### src/rtl/dbus_arbiter.sv
`default_nettype none
// ============================================================================
// Module      : dbus_arbiter
// Description : Two-master AHB-Lite data-bus arbiter. M0 (core LSU) has
//               priority; M1 (secondary master, e.g. scrubber) is guaranteed
//               forward progress by a starvation counter. Ownership changes
//               only on a ready cycle, and a master's lock input keeps
//               ownership for atomic read-modify-write sequences.
//               hrdata/hrdcheck do not pass through here.
// Revision    : 1.0 - initial release
// ----------------------------------------------------------------------------
// Ports
//   s_clk_i, s_reset_i          clock, synchronous active-high reset
//   s_mK_req_i / s_mK_lock_i    master K request / hold ownership
//   s_mK_gnt_o                  master K owns the address phase
//   s_mK_h*_i                   master K address/control/data-phase signals
//   s_mK_hready_o/s_mK_hresp_o  bus ready / error returned to master K
//   s_h*_o                      muxed address phase and data phase to bus
//   s_hready_i, s_hresp_i       bus ready / bus error
// ============================================================================
module dbus_arbiter #(
    parameter int STARVE_LIMIT = 8
) (
    input  logic        s_clk_i,
    input  logic        s_reset_i,

    input  logic        s_m0_req_i,
    input  logic        s_m0_lock_i,
    output logic        s_m0_gnt_o,
    input  logic [31:0] s_m0_haddr_i,
    input  logic [1:0]  s_m0_htrans_i,
    input  logic [2:0]  s_m0_hsize_i,
    input  logic        s_m0_hwrite_i,
    input  logic [31:0] s_m0_hwdata_i,
    input  logic [6:0]  s_m0_hwdcheck_i,
    input  logic [5:0]  s_m0_hparity_i,
    output logic        s_m0_hready_o,
    output logic        s_m0_hresp_o,

    input  logic        s_m1_req_i,
    input  logic        s_m1_lock_i,
    output logic        s_m1_gnt_o,
    input  logic [31:0] s_m1_haddr_i,
    input  logic [1:0]  s_m1_htrans_i,
    input  logic [2:0]  s_m1_hsize_i,
    input  logic        s_m1_hwrite_i,
    input  logic [31:0] s_m1_hwdata_i,
    input  logic [6:0]  s_m1_hwdcheck_i,
    input  logic [5:0]  s_m1_hparity_i,
    output logic        s_m1_hready_o,
    output logic        s_m1_hresp_o,

    output logic [31:0] s_haddr_o,
    output logic [2:0]  s_hsize_o,
    output logic        s_hwrite_o,
    output logic [1:0]  s_htrans_o,
    output logic [5:0]  s_hparity_o,
    output logic [31:0] s_hwdata_o,
    output logic [6:0]  s_hwdcheck_o,
    input  logic        s_hready_i,
    input  logic        s_hresp_i
);

    localparam logic [1:0] c_HTRANS_IDLE = 2'b00;
    localparam logic [3:0] c_LIMIT       = 4'(STARVE_LIMIT);

    // Grant state: which master owns the address phase.
    localparam logic [0:0] ST_M0 = 1'b0;
    localparam logic [0:0] ST_M1 = 1'b1;

    logic [0:0] gnt_q, gnt_d;
    logic       dp_active_q, dp_active_d;
    logic       dp_owner_q, dp_owner_d;
    logic       m1_served_q, m1_served_d;
    logic [3:0] cnt_q, cnt_d;

    // Owner's transfer type with a non-requesting owner forced to IDLE.
    // This is the value the bus sees outside reset and drives the
    // data-phase tracking and the served/starvation bookkeeping.
    logic [1:0] w_htrans;
    logic       w_owner_req;
    logic       w_to_m1;
    logic       w_to_m0;

    always_comb begin
        w_owner_req = (gnt_q == ST_M1) ? s_m1_req_i : s_m0_req_i;
        w_htrans    = c_HTRANS_IDLE;
        if (w_owner_req) begin
            w_htrans = (gnt_q == ST_M1) ? s_m1_htrans_i : s_m0_htrans_i;
        end
    end

    // ------------------------------------------------------------------
    // State register
    // ------------------------------------------------------------------
    always_ff @(posedge s_clk_i) begin
        if (s_reset_i) begin
            gnt_q       <= ST_M0;
            dp_active_q <= 1'b0;
            dp_owner_q  <= 1'b0;
            m1_served_q <= 1'b0;
            cnt_q       <= 4'd0;
        end else begin
            gnt_q       <= gnt_d;
            dp_active_q <= dp_active_d;
            dp_owner_q  <= dp_owner_d;
            m1_served_q <= m1_served_d;
            cnt_q       <= cnt_d;
        end
    end

    // ------------------------------------------------------------------
    // Next-state logic; everything holds while the bus is stalled.
    // ------------------------------------------------------------------
    always_comb begin
        gnt_d       = gnt_q;
        dp_active_d = dp_active_q;
        dp_owner_d  = dp_owner_q;
        m1_served_d = m1_served_q;
        cnt_d       = cnt_q;
        w_to_m1     = 1'b0;
        w_to_m0     = 1'b0;

        if (s_hready_i) begin
            case (gnt_q)
                ST_M0: begin
                    // Lock beats starvation: a saturated counter just waits.
                    w_to_m1 = s_m1_req_i & ~s_m0_lock_i &
                              (~s_m0_req_i | (cnt_q == c_LIMIT));
                end
                default: begin
                    // M1 yields once it has had one transfer accepted.
                    w_to_m0 = ~s_m1_lock_i &
                              (~s_m1_req_i | (s_m0_req_i & m1_served_q));
                end
            endcase

            if (w_to_m1) begin
                gnt_d = ST_M1;
            end else if (w_to_m0) begin
                gnt_d = ST_M0;
            end

            // The phase on the bus now becomes next cycle's data phase.
            dp_active_d = w_htrans[1];
            dp_owner_d  = gnt_q;

            if (w_to_m0) begin
                m1_served_d = 1'b0;
            end else if ((gnt_q == ST_M1) && w_htrans[1]) begin
                m1_served_d = 1'b1;
            end

            if (!s_m1_req_i || w_to_m1) begin
                cnt_d = 4'd0;
            end else if ((gnt_q == ST_M0) && w_htrans[1] && (cnt_q != c_LIMIT)) begin
                cnt_d = cnt_q + 4'd1;
            end
        end
    end

    // ------------------------------------------------------------------
    // Outputs
    // ------------------------------------------------------------------
    always_comb begin
        s_m0_gnt_o    = ~s_reset_i & (gnt_q == ST_M0);
        s_m1_gnt_o    = ~s_reset_i & (gnt_q == ST_M1);

        s_htrans_o    = s_reset_i ? c_HTRANS_IDLE : w_htrans;
        s_haddr_o     = (gnt_q == ST_M1) ? s_m1_haddr_i   : s_m0_haddr_i;
        s_hsize_o     = (gnt_q == ST_M1) ? s_m1_hsize_i   : s_m0_hsize_i;
        s_hwrite_o    = (gnt_q == ST_M1) ? s_m1_hwrite_i  : s_m0_hwrite_i;
        s_hparity_o   = (gnt_q == ST_M1) ? s_m1_hparity_i : s_m0_hparity_i;

        s_hwdata_o    = dp_owner_q ? s_m1_hwdata_i   : s_m0_hwdata_i;
        s_hwdcheck_o  = dp_owner_q ? s_m1_hwdcheck_i : s_m0_hwdcheck_i;

        s_m0_hready_o = s_hready_i;
        s_m1_hready_o = s_hready_i;

        // Errors go only to the master whose data phase is in flight.
        s_m0_hresp_o  = ~s_reset_i & s_hresp_i & dp_active_q & ~dp_owner_q;
        s_m1_hresp_o  = ~s_reset_i & s_hresp_i & dp_active_q &  dp_owner_q;
    end

endmodule
`default_nettype wire
### config.mk
export PLATFORM = ihp-sg13g2
export DESIGN_NAME = dbus_arbiter
export DESIGN_NICKNAME = d
export VERILOG_FILES = /design/src/rtl/dbus_arbiter.sv
export SDC_FILE = /design/constraint.sdc
export NUM_CORES = 1
export LEC_CHECK = 0
export ABC_CLOCK_PERIOD_IN_PS = 1100
export CORE_MARGIN = 30
export CORE_UTILIZATION = 45
export DETAILED_ROUTE_END_ITERATION = 8
export DONT_BUFFER_PORTS = 1
export PLACE_DENSITY = 0.69
export RECOVER_POWER = 25
export SYNTH_ARGS = -nofsm -noshare
export SYNTH_HDL_FRONTEND = slang
export SYNTH_SLANG_ARGS = --single-unit
### constraint.sdc
create_clock -name s_clk_i -period 1.1 [get_ports s_clk_i]
set_input_delay 0 -clock s_clk_i [delete_from_list [all_inputs] [get_ports s_clk_i]]
set_output_delay 0 -clock s_clk_i [all_outputs]
set_load 0.02 [all_outputs]
### ihp-sg13g2_excerpts/config.mk
# Excerpt of ihp-sg13g2/config.mk
# The design's config.mk overrides what is set with ?=.
export DONT_USE_CELLS += \
sg13g2_lgcp_1 \
sg13g2_sighold \
sg13g2_slgcp_1 \
sg13g2_dfrbp_2
export CORE_MARGIN ?= 17.5
export PLACE_DENSITY ?= 0.65
export MIN_ROUTING_LAYER    ?= Metal2
export MAX_ROUTING_LAYER    ?= Metal5
### ihp-sg13g2_excerpts/tech.lef
# Excerpt of ihp-sg13g2/lef/sg13g2_tech.lef
LAYER Metal1
  TYPE ROUTING ;
  DIRECTION HORIZONTAL ;
  PITCH 0.42 ;
  WIDTH 0.16 ;
END Metal1
LAYER Metal2
  TYPE ROUTING ;
  DIRECTION VERTICAL ;
  PITCH 0.48 ;
  WIDTH 0.20 ;
END Metal2
LAYER Metal3
  TYPE ROUTING ;
  DIRECTION HORIZONTAL ;
  PITCH 0.42 ;
  WIDTH 0.20 ;
END Metal3
LAYER Metal4
  TYPE ROUTING ;
  DIRECTION VERTICAL ;
  PITCH 0.48 ;
  WIDTH 0.20 ;
END Metal4
LAYER Metal5
  TYPE ROUTING ;
  DIRECTION HORIZONTAL ;
  PITCH 0.42 ;
  WIDTH 0.20 ;
END Metal5
# Excerpt of ihp-sg13g2/lef/sg13g2_stdcell.lef
SITE CoreSite
  CLASS CORE ;
  SIZE 0.48 BY 3.78 ;
END CoreSite
### ihp-sg13g2_excerpts/setRC.tcl
# Excerpt of ihp-sg13g2/setRC.tcl
# Resistance in kohm and capacitance in pF, per um of wire. Final timing uses extracted values instead.
set_layer_rc -layer Metal2 -resistance 2.53519E-03 -capacitance 1.69121E-04
set_layer_rc -layer Metal3 -resistance 1.54329E-03 -capacitance 1.82832E-04
set_layer_rc -layer Metal4 -resistance 6.31424E-04 -capacitance 1.66454E-04
set_layer_rc -layer Metal5 -resistance 6.84051E-04 -capacitance 8.57431E-05
set_wire_rc -signal -resistance 2.07259E-03 -capacitance 1.73072E-04
set_wire_rc -clock -resistance 2.48603E-03 -capacitance 1.44812E-04
### ihp-sg13g2_excerpts/cells.lib
/* An excerpt, not the whole library; the values are those that the flow read. It holds, for a
   selection of cell families, the type with the most total area after synthesis (run 1). Some cells
   of the worst setup path after synthesis (run 1) are included. Delay tables are given for some
   arcs of that path, cut to the rows and columns near its slews and loads. Where several tables fit
   an arc's edges, the slowest sets its delay; tables that set no delay on this path are left out.
   Other cells, attributes and tables are omitted. */
/* ihp-sg13g2/lib/sg13g2_stdcell_typ_1p20V_25C.lib */
library (sg13g2_stdcell_typ_1p20V_25C) {
  delay_model : table_lookup;
  capacitive_load_unit (1,pf);
  leakage_power_unit : "1pW";
  time_unit : "1ns";
  voltage_unit : "1V";
  nom_temperature : 25;
  nom_voltage : 1.2;
  operating_conditions (sg13g2_stdcell_typ_1p20V_25C) {
    process : 1;
    temperature : 25;
    voltage : 1.2;
  }
  lu_table_template (TIMING_DELAY_7x7ds1) {
    variable_1 : input_net_transition;
    variable_2 : total_output_net_capacitance;
  }
  cell (sg13g2_a21o_1) {
    area : 12.7008;
    pin (X) {
      direction : "output";
      function : "((A1*A2)+B1)";
      max_capacitance : 0.3;
      timing () {
        related_pin : "A2";
        timing_sense : positive_unate;
        timing_type : combinational;
        when : "!B1";
        cell_fall (TIMING_DELAY_7x7ds1) {
          index_1 ("0.0186, 0.0966");
          index_2 ("0.001, 0.0234, 0.039");
          values ( \
            "0.100553, 0.165033, 0.201213", \
            "0.131804, 0.196942, 0.23306" \
          );
        }
      }
    }
    pin (A1) {
      direction : "input";
      capacitance : 0.00271758;
    }
    pin (A2) {
      direction : "input";
      capacitance : 0.00280734;
    }
    pin (B1) {
      direction : "input";
      capacitance : 0.00263163;
    }
  }
  cell (sg13g2_a22oi_1) {
    area : 10.8486;
    pin (Y) {
      direction : "output";
      function : "!((A1*A2)+(B1*B2))";
      max_capacitance : 0.3;
      timing () {
        related_pin : "B2";
        timing_sense : negative_unate;
        timing_type : combinational;
        when : "(A1 * !A2)";
        cell_fall (TIMING_DELAY_7x7ds1) {
          index_1 ("0.174, 0.3294");
          index_2 ("0.001, 0.0234");
          values ( \
            "0.0741788, 0.206527", \
            "0.0935818, 0.263053" \
          );
        }
      }
    }
    pin (A1) {
      direction : "input";
      capacitance : 0.00310361;
    }
    pin (A2) {
      direction : "input";
      capacitance : 0.00309569;
    }
    pin (B1) {
      direction : "input";
      capacitance : 0.00303787;
    }
    pin (B2) {
      direction : "input";
      capacitance : 0.00301539;
    }
  }
  cell (sg13g2_dfrbpq_1) {
    area : 48.9888;
    cell_leakage_power : 510.516;
    pin (Q) {
      direction : "output";
      function : "IQ";
      max_capacitance : 0.3;
      timing () {
        related_pin : "CLK";
        timing_sense : non_unate;
        timing_type : rising_edge;
        cell_fall (TIMING_DELAY_7x7ds1) {
          index_1 ("0.0186, 0.0966");
          index_2 ("0.001, 0.0234");
          values ( \
            "0.154285, 0.209118", \
            "0.191894, 0.246853" \
          );
        }
      }
    }
    pin (CLK) {
      direction : "input";
      capacitance : 0.00276968;
    }
    pin (D) {
      direction : "input";
      capacitance : 0.00141962;
    }
    pin (RESET_B) {
      direction : "input";
      capacitance : 0.00508666;
    }
    ff (IQ,IQN) {
      clear : "RESET_B'";
      clocked_on : "CLK";
      next_state : "D";
    }
  }
  cell (sg13g2_mux2_1) {
    area : 18.144;
    cell_leakage_power : 246.339;
    pin (X) {
      direction : "output";
      function : "(!S*A0)+(S*A1)";
      max_capacitance : 0.3;
    }
    pin (A0) {
      direction : "input";
      capacitance : 0.00278055;
    }
    pin (A1) {
      direction : "input";
      capacitance : 0.00288461;
    }
    pin (S) {
      direction : "input";
      capacitance : 0.00505031;
    }
  }
  cell (sg13g2_nor2_1) {
    area : 7.2576;
    cell_leakage_power : 82.9235;
    pin (Y) {
      direction : "output";
      function : "!(A+B)";
      max_capacitance : 0.3;
    }
    pin (A) {
      direction : "input";
      capacitance : 0.00304068;
    }
    pin (B) {
      direction : "input";
      capacitance : 0.00291906;
    }
  }
  cell (sg13g2_or2_1) {
    area : 9.072;
    pin (X) {
      direction : "output";
      function : "(A+B)";
      max_capacitance : 0.3;
      timing () {
        related_pin : "A";
        timing_sense : positive_unate;
        timing_type : combinational;
        cell_fall (TIMING_DELAY_7x7ds1) {
          index_1 ("0.0186, 0.0966");
          index_2 ("0.001, 0.0234, 0.039");
          values ( \
            "0.0927283, 0.157376, 0.193404", \
            "0.122088, 0.187558, 0.223618" \
          );
        }
      }
    }
    pin (A) {
      direction : "input";
      capacitance : 0.00246875;
    }
    pin (B) {
      direction : "input";
      capacitance : 0.00229712;
    }
  }
}
* Word-level counts from Yosys, hierarchy flattened
Cells that the tools add are included.
Word-level totals: bits in registers 8, logic and storage cells 58, output and inout bits 89, input port bits 174
Operators by class: equal/unequal tests 2, add/sub/neg operators 1, multiplexer cells 20, bitwise gates (word level) 19, reduce and logical (&&, ||, !) cells 11
Operators with widths (count):
- $mux W32 | 2
- $and A1 B1 Y1 | 10
- $mux W1 | 10
- $mux W4 | 2
- $mux W7 | 1
- $not A1 Y1 | 7
- $mux W2 | 3
- $mux W6 | 1
- $reduce_and A2 Y1 | 3
- $reduce_bool A2 Y1 | 3
- $add A4 B1 Y4 const B | 1
- $eq A4 B4 Y1 const B | 1
- $ne A4 B4 Y1 const B | 1
- $logic_and A1 B1 Y1 | 3
- $mux W3 | 1
- $or A1 B1 Y1 | 2
- $logic_not A1 Y1 | 1
- $logic_or A1 B1 Y1 | 1

* Logic depth before layout (Yosys ltp)
Gate-level depths: netlist (run 1).
depth after elaboration 8, gate-level depth with buffers 5, mapped depth without buffers 5

* Least setup slack after synthesis (run 1)
OpenSTA, ideal clock, no wires.
path type reg2reg, start register cnt_q[0], end register cnt_q[2], buffers on the path 0, stages on the path, launching flop included 6, data arrival time 0.854 ns, slack 0.107 ns, cells stage by stage dfrbpq_1 or2_1 or2_1 a21o_1 a221oi_1 a22oi_1
Between the ends: longest elaborated chain between the ends 8
Ends and longest elaborated chain:
- start: declaration | line 75 | logic [3:0] cnt_q, cnt_d;
- start signal: assignment | line 108 | cnt_q <= cnt_d;
- $eq A4 B4 Y1 | line 129 | (~s_m0_req_i | (cnt_q == c_LIMIT));
- $or A1 B1 Y1 | line 129
- $and A1 B1 Y1 | line 128 | w_to_m1 = s_m1_req_i & ~s_m0_lock_i &
- $mux W1 | line 125 | case (gnt_q)
- $mux W1 | line 124 | if (s_hready_i) begin
- $logic_or A1 B1 Y1 | line 154 | if (!s_m1_req_i || w_to_m1) begin
- $reduce_bool A2 Y1 (no source line)
- $reduce_and A2 Y1 (no source line)
Several ways; a longest one is shown, not always the timed one. The select of a mux whose other input is x is not followed. A chain may end at the register's enable or synchronous reset.

* Final worst setup path (run 1)
start register dp_owner_q, end output port s_hwdata_o[22]
Between the ends: longest elaborated chain between the ends 1
Ends and longest elaborated chain:
- start: declaration | line 73 | logic dp_owner_q, dp_owner_d;
- start signal: assignment | line 106 | dp_owner_q <= dp_owner_d;
- $mux W32 | line 175 | s_hwdata_o = dp_owner_q ? s_m1_hwdata_i : s_m0_hwdata_i;
- end: declaration | line 58 | output logic [31:0] s_hwdata_o,
No other way between the ends.

* Cells and area after synthesis (run 1), for the excerpt's cell types
Instances and area:
- mux2_1 | count 81, area of all instances 1469.7 um^2
- dfrbpq_1 | count 8, area of all instances 391.9 um^2
- nor2_1 | count 14, area of all instances 101.6 um^2
- a22oi_1 | count 5, area of all instances 54.2 um^2
- or2_1 | count 2, area of all instances 18.1 um^2
- a21o_1 | count 1, area of all instances 12.7 um^2
- other types (16) | count 57, area of all instances 486.3 um^2
- total | count 168, area of all instances 2534.5 um^2

* Cell delays on the worst setup path before layout (run 1)
OpenSTA, ideal clock, no wires.
Start of the path: path type reg2reg, launch clock arrival 0.0000 ns
Arc by arc:
- dfrbpq_1 | timing arc CLK -> Q, transitions rise -> fall, input slew 0.0000 ns, fanout 6, load 0.0170 pF, arc delay 0.1844 ns
- or2_1 | timing arc A -> X, transitions fall -> fall, input slew 0.0602 ns, fanout 3, load 0.0088 pF, arc delay 0.1311 ns
- or2_1 | timing arc A -> X, transitions fall -> fall, input slew 0.0454 ns, fanout 2, load 0.0058 pF, arc delay 0.1166 ns
- a21o_1 | timing arc A2 -> X, transitions fall -> fall, input slew 0.0364 ns, fanout 1, load 0.0030 pF, arc delay 0.1133 ns
- a221oi_1 | timing arc B2 -> Y, transitions fall -> rise, input slew 0.0276 ns, fanout 4, load 0.0137 pF, arc delay 0.2236 ns
- a22oi_1 | timing arc B2 -> Y, transitions rise -> fall, input slew 0.2373 ns, fanout 1, load 0.0014 pF, arc delay 0.0849 ns
End of the path: data arrival time 0.8539 ns, required time 0.9612 ns, slack 0.1073 ns

==> results of run 1 <==
cells by family after synthesis:
| kind of cell | count (synthesis) |
|---|---|
| muxes | 81 |
| and+or+nand+nor | 37 |
| buffers and inverters | 21 |
| AOI/OAI and AO/OA | 20 |
| DFF | 8 |
| other | 1 |
stage by stage:
step                instances  utilization [%]  setup WS [ns]
global route              185             53.3       -0.00497
detailed placement        178             51.3         0.0119
floorplan                 175                -          0.107
CTS                       184             53.1        0.00985
finish                    185             53.3         0.0685
global placement          178             51.3         0.0753
cell type report:
cell class | count | area share (%)
clock buffers | 3 | 1.53
flip-flops and latches | 8 | 13.9
multi-input cells | 138 | 70.1
tie cells | 8 | 2.04
repair buffers | 20 | 10.9
inverters | 8 | 1.53
layout by cell type (no fill, tap or decap), drive strengths merged, types with 2 or more instances in the layout:
cell         count
a21oi            5
nand3            4
a22oi            5
nor2            14
nand2            6
o21ai            8
buf             20
nand2b           2
or2              2
mux2            81
dfrbpq           8
dlygate4sd3      3
inv              8
and2             4
tiehi            8
worst min path at each step:
stage	start	to	cells past startpoint
global placement	s_hready_i	s_m0_hready_o	0
global route	s_hready_i	s_m1_hready_o	0
detailed placement	s_hready_i	s_m0_hready_o	0
finish	s_reset_i	cnt_q[0]	3
floorplan	s_hready_i	s_m0_hready_o	1
CTS	s_hready_i	s_m0_hready_o	0
power breakdown:
part | total [W] | switching [W] | internal (W)
clock network | 0.000165 | 0.0000654 | 0.0000997
logic | 0.000390 | 0.000236 | 0.000154
registers | 0.000413 | 0.00000562 | 0.000408
total | 0.000969 | 0.000307 | 0.000661
state kept, by name, indices dropped and copies added, names as in the netlist:
| name | cells |
|---|---|
| m1_served_q | 1 |
| cnt_q | 4 |
| dp_active_q | 1 |
| gnt_q | 1 |
| dp_owner_q | 1 |
critical path, cell delays in order (launching register included):
cell and delay [ns]:
dfrbpq_2 0.25, buf_1 0.19, buf_2 0.18, mux2_1 0.25
what timing repair did:
| item | 4_1_cts | 5_1_grt |
|---|---|---|
| hold endpoints to repair | 4 | 0 |
| hold buffers | 3 | 0 |
| endpoints found under the setup margin | 8 | 27 |
| resized for setup | 1 | 2 |
| pin swaps | 1 | 1 |
| setup buffers | 0 | 1 |
metal layers:
metal	track usage, %	vias up	wire length [um]
Metal5	0	-	0
Metal4	0	0	256
Metal3	13.5	32	5730
Metal2	26.0	710	8080
Metal1	-	638	-
==> flow_metrics.py, run 1 <==
metrics = {
    "die": {
        "start_util_pct": 47.4,
        "die_w_um": 135,
        "die_area_um2": 18200,
        "ios": 263,
        "taps": 0,
        "die_height_um": 135,
        "coreArea_um2": 5340,
        "row_count": 19,
    },
    "power_and_ir_drop": {
        "power_w": 0.000969,
        "power_density_nw_per_um2": 340,
        "power_leakage_nw": 174,
        "vdd_drop_max_mv": 3.20,
    },
    "critical_path": {
        "r2r-start": "cnt_q[0]",
        "r2r_cells": 6,
        "cp-start-kind": "flop",
        "crit_fanout": 8,
        "path_class": "reg -> out",
        "crit_start": "dp_owner_q",
        "crit_required_ns": 1.10,
        "r2r_slack_ns": 0.09,
        "crit_end": "s_hwdata_o[22]",
        "cp-end-kind": "primary output",
        "arrival_ns": 1.03,
        "rr_endpoint": "cnt_q[1]",
    },
    "global_routing": {
        "overflow": 0,
        "grtUsageTotal_pct": 9.54,
        "grt_pass1_vias": 1348,
        "grt_max_degree": 10,
        "grt_first_pass_wirelength_um": 17200,
        "antenna_found_initial": 0,
    },
    "hold_path": {
        "worst_hold_path_type": "in -> reg",
    },
    "timing": {
        "rsz0062_at_grt": "true",
        "final-setup-viol-count": 0,
        "finalCritPeriodShare_pct": 93.8,
        "worstMarginPinSlew_ns": 0.243,
        "hold_slack_ns": -0.00107,
        "final.min_clock_period_ns": 1.03,
        "relSlewSlack_pct": 90.3,
        "drv_slew": 0,
        "fin_skew_ns": 0.00125,
        "max_freq_ghz": 0.969,
        "finalSetupTns_ns": 0,
        "drv_fanout": 0,
        "hold_violations": 1,
    },
    "yosys": {
        "synth_simple_gate_area_share_pct": 13.0,
        "synthTopCellsByCount": "mux2_1 (81), nor2_1 (14), buf_1 (13)",
        "synthTopCellsByArea": "mux2_1 (58%), dfrbpq_1 (15%), nor2_1 (4.0%), buf_1 (3.7%), o21ai_1 (2.9%)",
        "syn_avg_cell_area_um2": 15.1,
        "yosysTopAreaCell": "mux2_1",
        "synth_compound_area_share_pct": 7.87,
        "yosysSeqAreaShare_pct": 15.5,
        "ys_ff_latch": 8,
        "synth_cells": 168,
        "synth_most_common_cell": "mux2_1",
        "ys.flop_type": "dfrbpq_1",
        "synth.area.mux_share_pct": 58.0,
        "synth_comb_area_leader": "multiplexers",
        "syn-cell-area_um2": 2530,
        "netlist-cell-type-count": 22,
        "synth_top_area_share_pct": 58.0,
        "ys_warn_count": 1,
        "synth_xor_area_share_pct": 0,
    },
    "clock_network": {
        "cts_max_level": 1,
        "ctsLongestPathBuffers": 2,
        "cts-buffers-inserted": 3,
        "clkTransAtPathRegs_ns": 0.04,
        "cts_root_buf": "buf_4",
        "cts_tree": "done",
        "cts_sinks": 8,
        "clk_latency_ns": 0.16,
    },
    "routing": {
        "wl_per_cell_um": 76.0,
        "routed_wl_um": 14100,
        "drt_iter0_drc": 96,
        "viasPerCell": 7.46,
        "ant_nets": 0,
        "drc": 0,
        "vias": 1380,
        "firstDrtPassIters": 4,
    },
    "job": {
        "drv_cap": 0,
    },
    "placed_design": {
        "place_congestion": 0.757,
        "post_dp_cell_area_um2": 2740,
        "portBuffers": 0,
        "hpwlAfterDp_um": 13300,
    },
    "finish": {
        "final_nets": 361,
        "syn2layout_area_growth_pct": 12.4,
        "layout-drive-gt1-share_pct": 10.8,
        "antenna_cells": 0,
        "regArea_um2": 396,
        "finalInstanceArea_um2": 2850,
        "multi_input_area_um2": 2000,
        "nFillCells": 303,
    },
    "outcome": {
        "violations": "hold timing",
        "status": "complete, but fails checks",
    },
}
(Power assumes the default switching activity.)
==> run 2, diff against run 1 <==
==> constraint.sdc (replaced) <==
create_clock -name s_clk_i -period 1.1 [get_ports s_clk_i]
set_input_delay 0.22 -clock s_clk_i [delete_from_list [all_inputs] [get_ports s_clk_i]]
set_output_delay 0.22 -clock s_clk_i [all_outputs]
set_load 0.02 [all_outputs]
==> run 2 against run 1 <==
Net effect: the run now ends clean; maximum frequency shrank 4.3%; wire length increased by 3.9%; clock skew up 0.0011 ns; sequential cell count unchanged; sequential share of layout area fell by 1.1 points; first-iteration DRC count decreased by 5.2%; global-route usage grew 0.31 points; non-clock buffer count is 14 higher; register-to-register slack worse by 0.07 ns; worst setup slack worse by 0.046 ns.
==> flow_metrics.py, run 2 (same netlist as run 1, synthesis figures left out) <==
metrics = {
    "outcome": {
        "status": "complete, no violations",
    },
    "clock_network": {
        "cts_max_level": 1,
        "clkTransAtPathRegs_ns": 0.04,
        "cts-buffers-inserted": 3,
        "cts_sinks": 8,
        "ctsLongestPathBuffers": 2,
        "cts_tree": "done",
        "cts_root_buf": "buf_4",
        "clk_latency_ns": 0.17,
    },
    "routing": {
        "wl_metal4_um": 175,
        "wl_metal3_um": 5870,
        "ant_nets": 0,
        "drt_iter0_drc": 91,
        "firstDrtPassIters": 4,
        "drc": 0,
        "wl_metal2_um": 8570,
        "vias": 1479,
        "viasPerCell": 7.43,
        "wl_per_cell_um": 73.5,
        "routed_wl_um": 14600,
    },
    "timing": {
        "drv_slew": 0,
        "rsz0062_at_grt": "true",
        "max_freq_ghz": 0.928,
        "final.min_clock_period_ns": 1.08,
        "worst_slack_ns": 0.0222,
        "final-setup-viol-count": 0,
        "fin_skew_ns": 0.00240,
        "drv_fanout": 0,
        "finalCritPeriodShare_pct": 98.0,
        "relSlewSlack_pct": 90.8,
        "hold_violations": 0,
        "worstMarginPinSlew_ns": 0.230,
    },
    "finish": {
        "nFillCells": 292,
        "final_cell_mix": "mux2_1 (59), mux2_2 (22), buf_1 (15)",
        "final_nets": 375,
        "layout-drive-gt1-share_pct": 26.1,
        "top_register": "cnt_q",
        "multi_input_area_um2": 2040,
        "fin_cells": 199,
        "largest_register_ffs": 4,
        "regArea_um2": 399,
        "antenna_cells": 0,
        "layout_commonest_cell": "mux2_1",
        "syn2layout_area_growth_pct": 23.2,
    },
    "global_routing": {
        "grt_pass1_vias": 1425,
        "antenna_found_initial": 0,
        "grtUsageTotal_pct": 9.84,
        "grt_first_pass_wirelength_um": 17700,
        "grt_max_degree": 13,
        "overflow": 0,
    },
    "critical_path": {
        "r2r_cells": 6,
        "arrival_ns": 1.11,
        "cp-start-kind": "flop",
        "r2r_slack_ns": 0.02,
        "max_stage_delay_ns": 0.19,
        "path_class": "reg -> reg",
        "rr_endpoint": "cnt_q[0]",
        "crit_fanout": 4,
        "crit_required_ns": 1.14,
        "r2r-start": "cnt_q[2]",
        "cpMaxStageDelayCell": "dfrbpq_2",
        "cp-end-kind": "flop",
        "crit_start": "cnt_q[2]",
        "crit_chain": "nand2b_2 -> or2_1 -> a21o_1 -> a221oi_1 -> buf_2 -> o21ai_1",
    },
    "die": {
        "die_area_um2": 18200,
        "taps": 0,
        "row_count": 19,
        "start_util_pct": 47.4,
        "die_height_um": 135,
        "die_w_um": 135,
        "ios": 263,
        "coreArea_um2": 5340,
    },
    "placed_design": {
        "hpwlAfterDp_um": 13700,
        "place_congestion": 0.740,
        "portBuffers": 0,
        "detailedPlace.worstSlack_ns": -0.0133,
        "dp_cells": 181,
    },
    "power_and_ir_drop": {
        "power_leakage_nw": 162,
        "power_density_nw_per_um2": 322,
        "vdd_drop_max_mv": 1.96,
    },
    "job": {
        "drv_cap": 0,
    },
    "hold_path": {
        "hp-start": "s_reset_i",
        "worst_hold_path_type": "in -> reg",
        "hold_depth": 1,
        "holdPathEnd": "dp_owner_q",
    },
}
-- run 2: layer usage --
metal	share of wire, %	track usage, %
Metal5	0	0
Metal4	1.2	0
Metal3	40	13.8
Metal2	59	27.1
-- run 2: cell type report --
cell class / count / share of cell area, %
inverters: 8 / 1.45
repair buffers: 34 / 17.3
clock buffers: 3 / 1.39
multi-input cells: 138 / 65.3
tie cells: 8 / 1.86
flip-flops and latches: 8 / 12.8
-- run 2: what timing repair did --
item	CTS	global route
setup endpoints to repair	50	37
hold buffers	0	0
pin swaps	2	6
gates resized for setup	13	24
setup buffers	10	5
-- run 2: power breakdown --
group | internal [W] | switching (W)
Combinational | 0.000178 | 0.000241
Clock | 0.0000998 | 0.0000711
Sequential | 0.000409 | 0.00000505
Total | 0.000687 | 0.000317
-- run 2: metrics by stage --
step / cell area [um^2] / TNS, ns / utilization, % / hold WS, ns / power [W]
after floorplan: 2590 / -0.180 / - / 0.296 / 0.000720
after global placement: 2790 / 0 / 52.2 / 0.285 / 0.000796
after detailed placement: 2790 / -0.0329 / 52.2 / 0.285 / 0.000804
after CTS: 2940 / 0 / 55.0 / 0.107 / 0.000990
after global routing: 3120 / -0.119 / 58.4 / 0.107 / 0.00104
final: 3120 / 0 / 58.4 / 0.104 / 0.00100
-- run 2: worst max-delay path: cells and delay by family, from the launching register on --
| family | cells | cell delay, ns |
|---|---|---|
| AO/OA/AOI/OAI | 3 | 0.37 |
| buffers and inverters | 1 | 0.15 |
| flip-flops | 1 | 0.19 |
| AND/OR/NAND/NOR | 2 | 0.24 |
-- run 2: how the worst max path moves through the flow --
stage                     end  slack, ns  depth (start not counted)
4_1_cts        s_hwdata_o[23]      0.004                          3
6_report             cnt_q[0]       0.02                          6
3_5_place_dp         cnt_q[2]      -0.01                          5
5_1_grt              cnt_q[0]      -0.05                          6
3_3_place_gp   s_hwdata_o[24]       0.05                          3
2_1_floorplan    s_haddr_o[0]     -0.006                          3
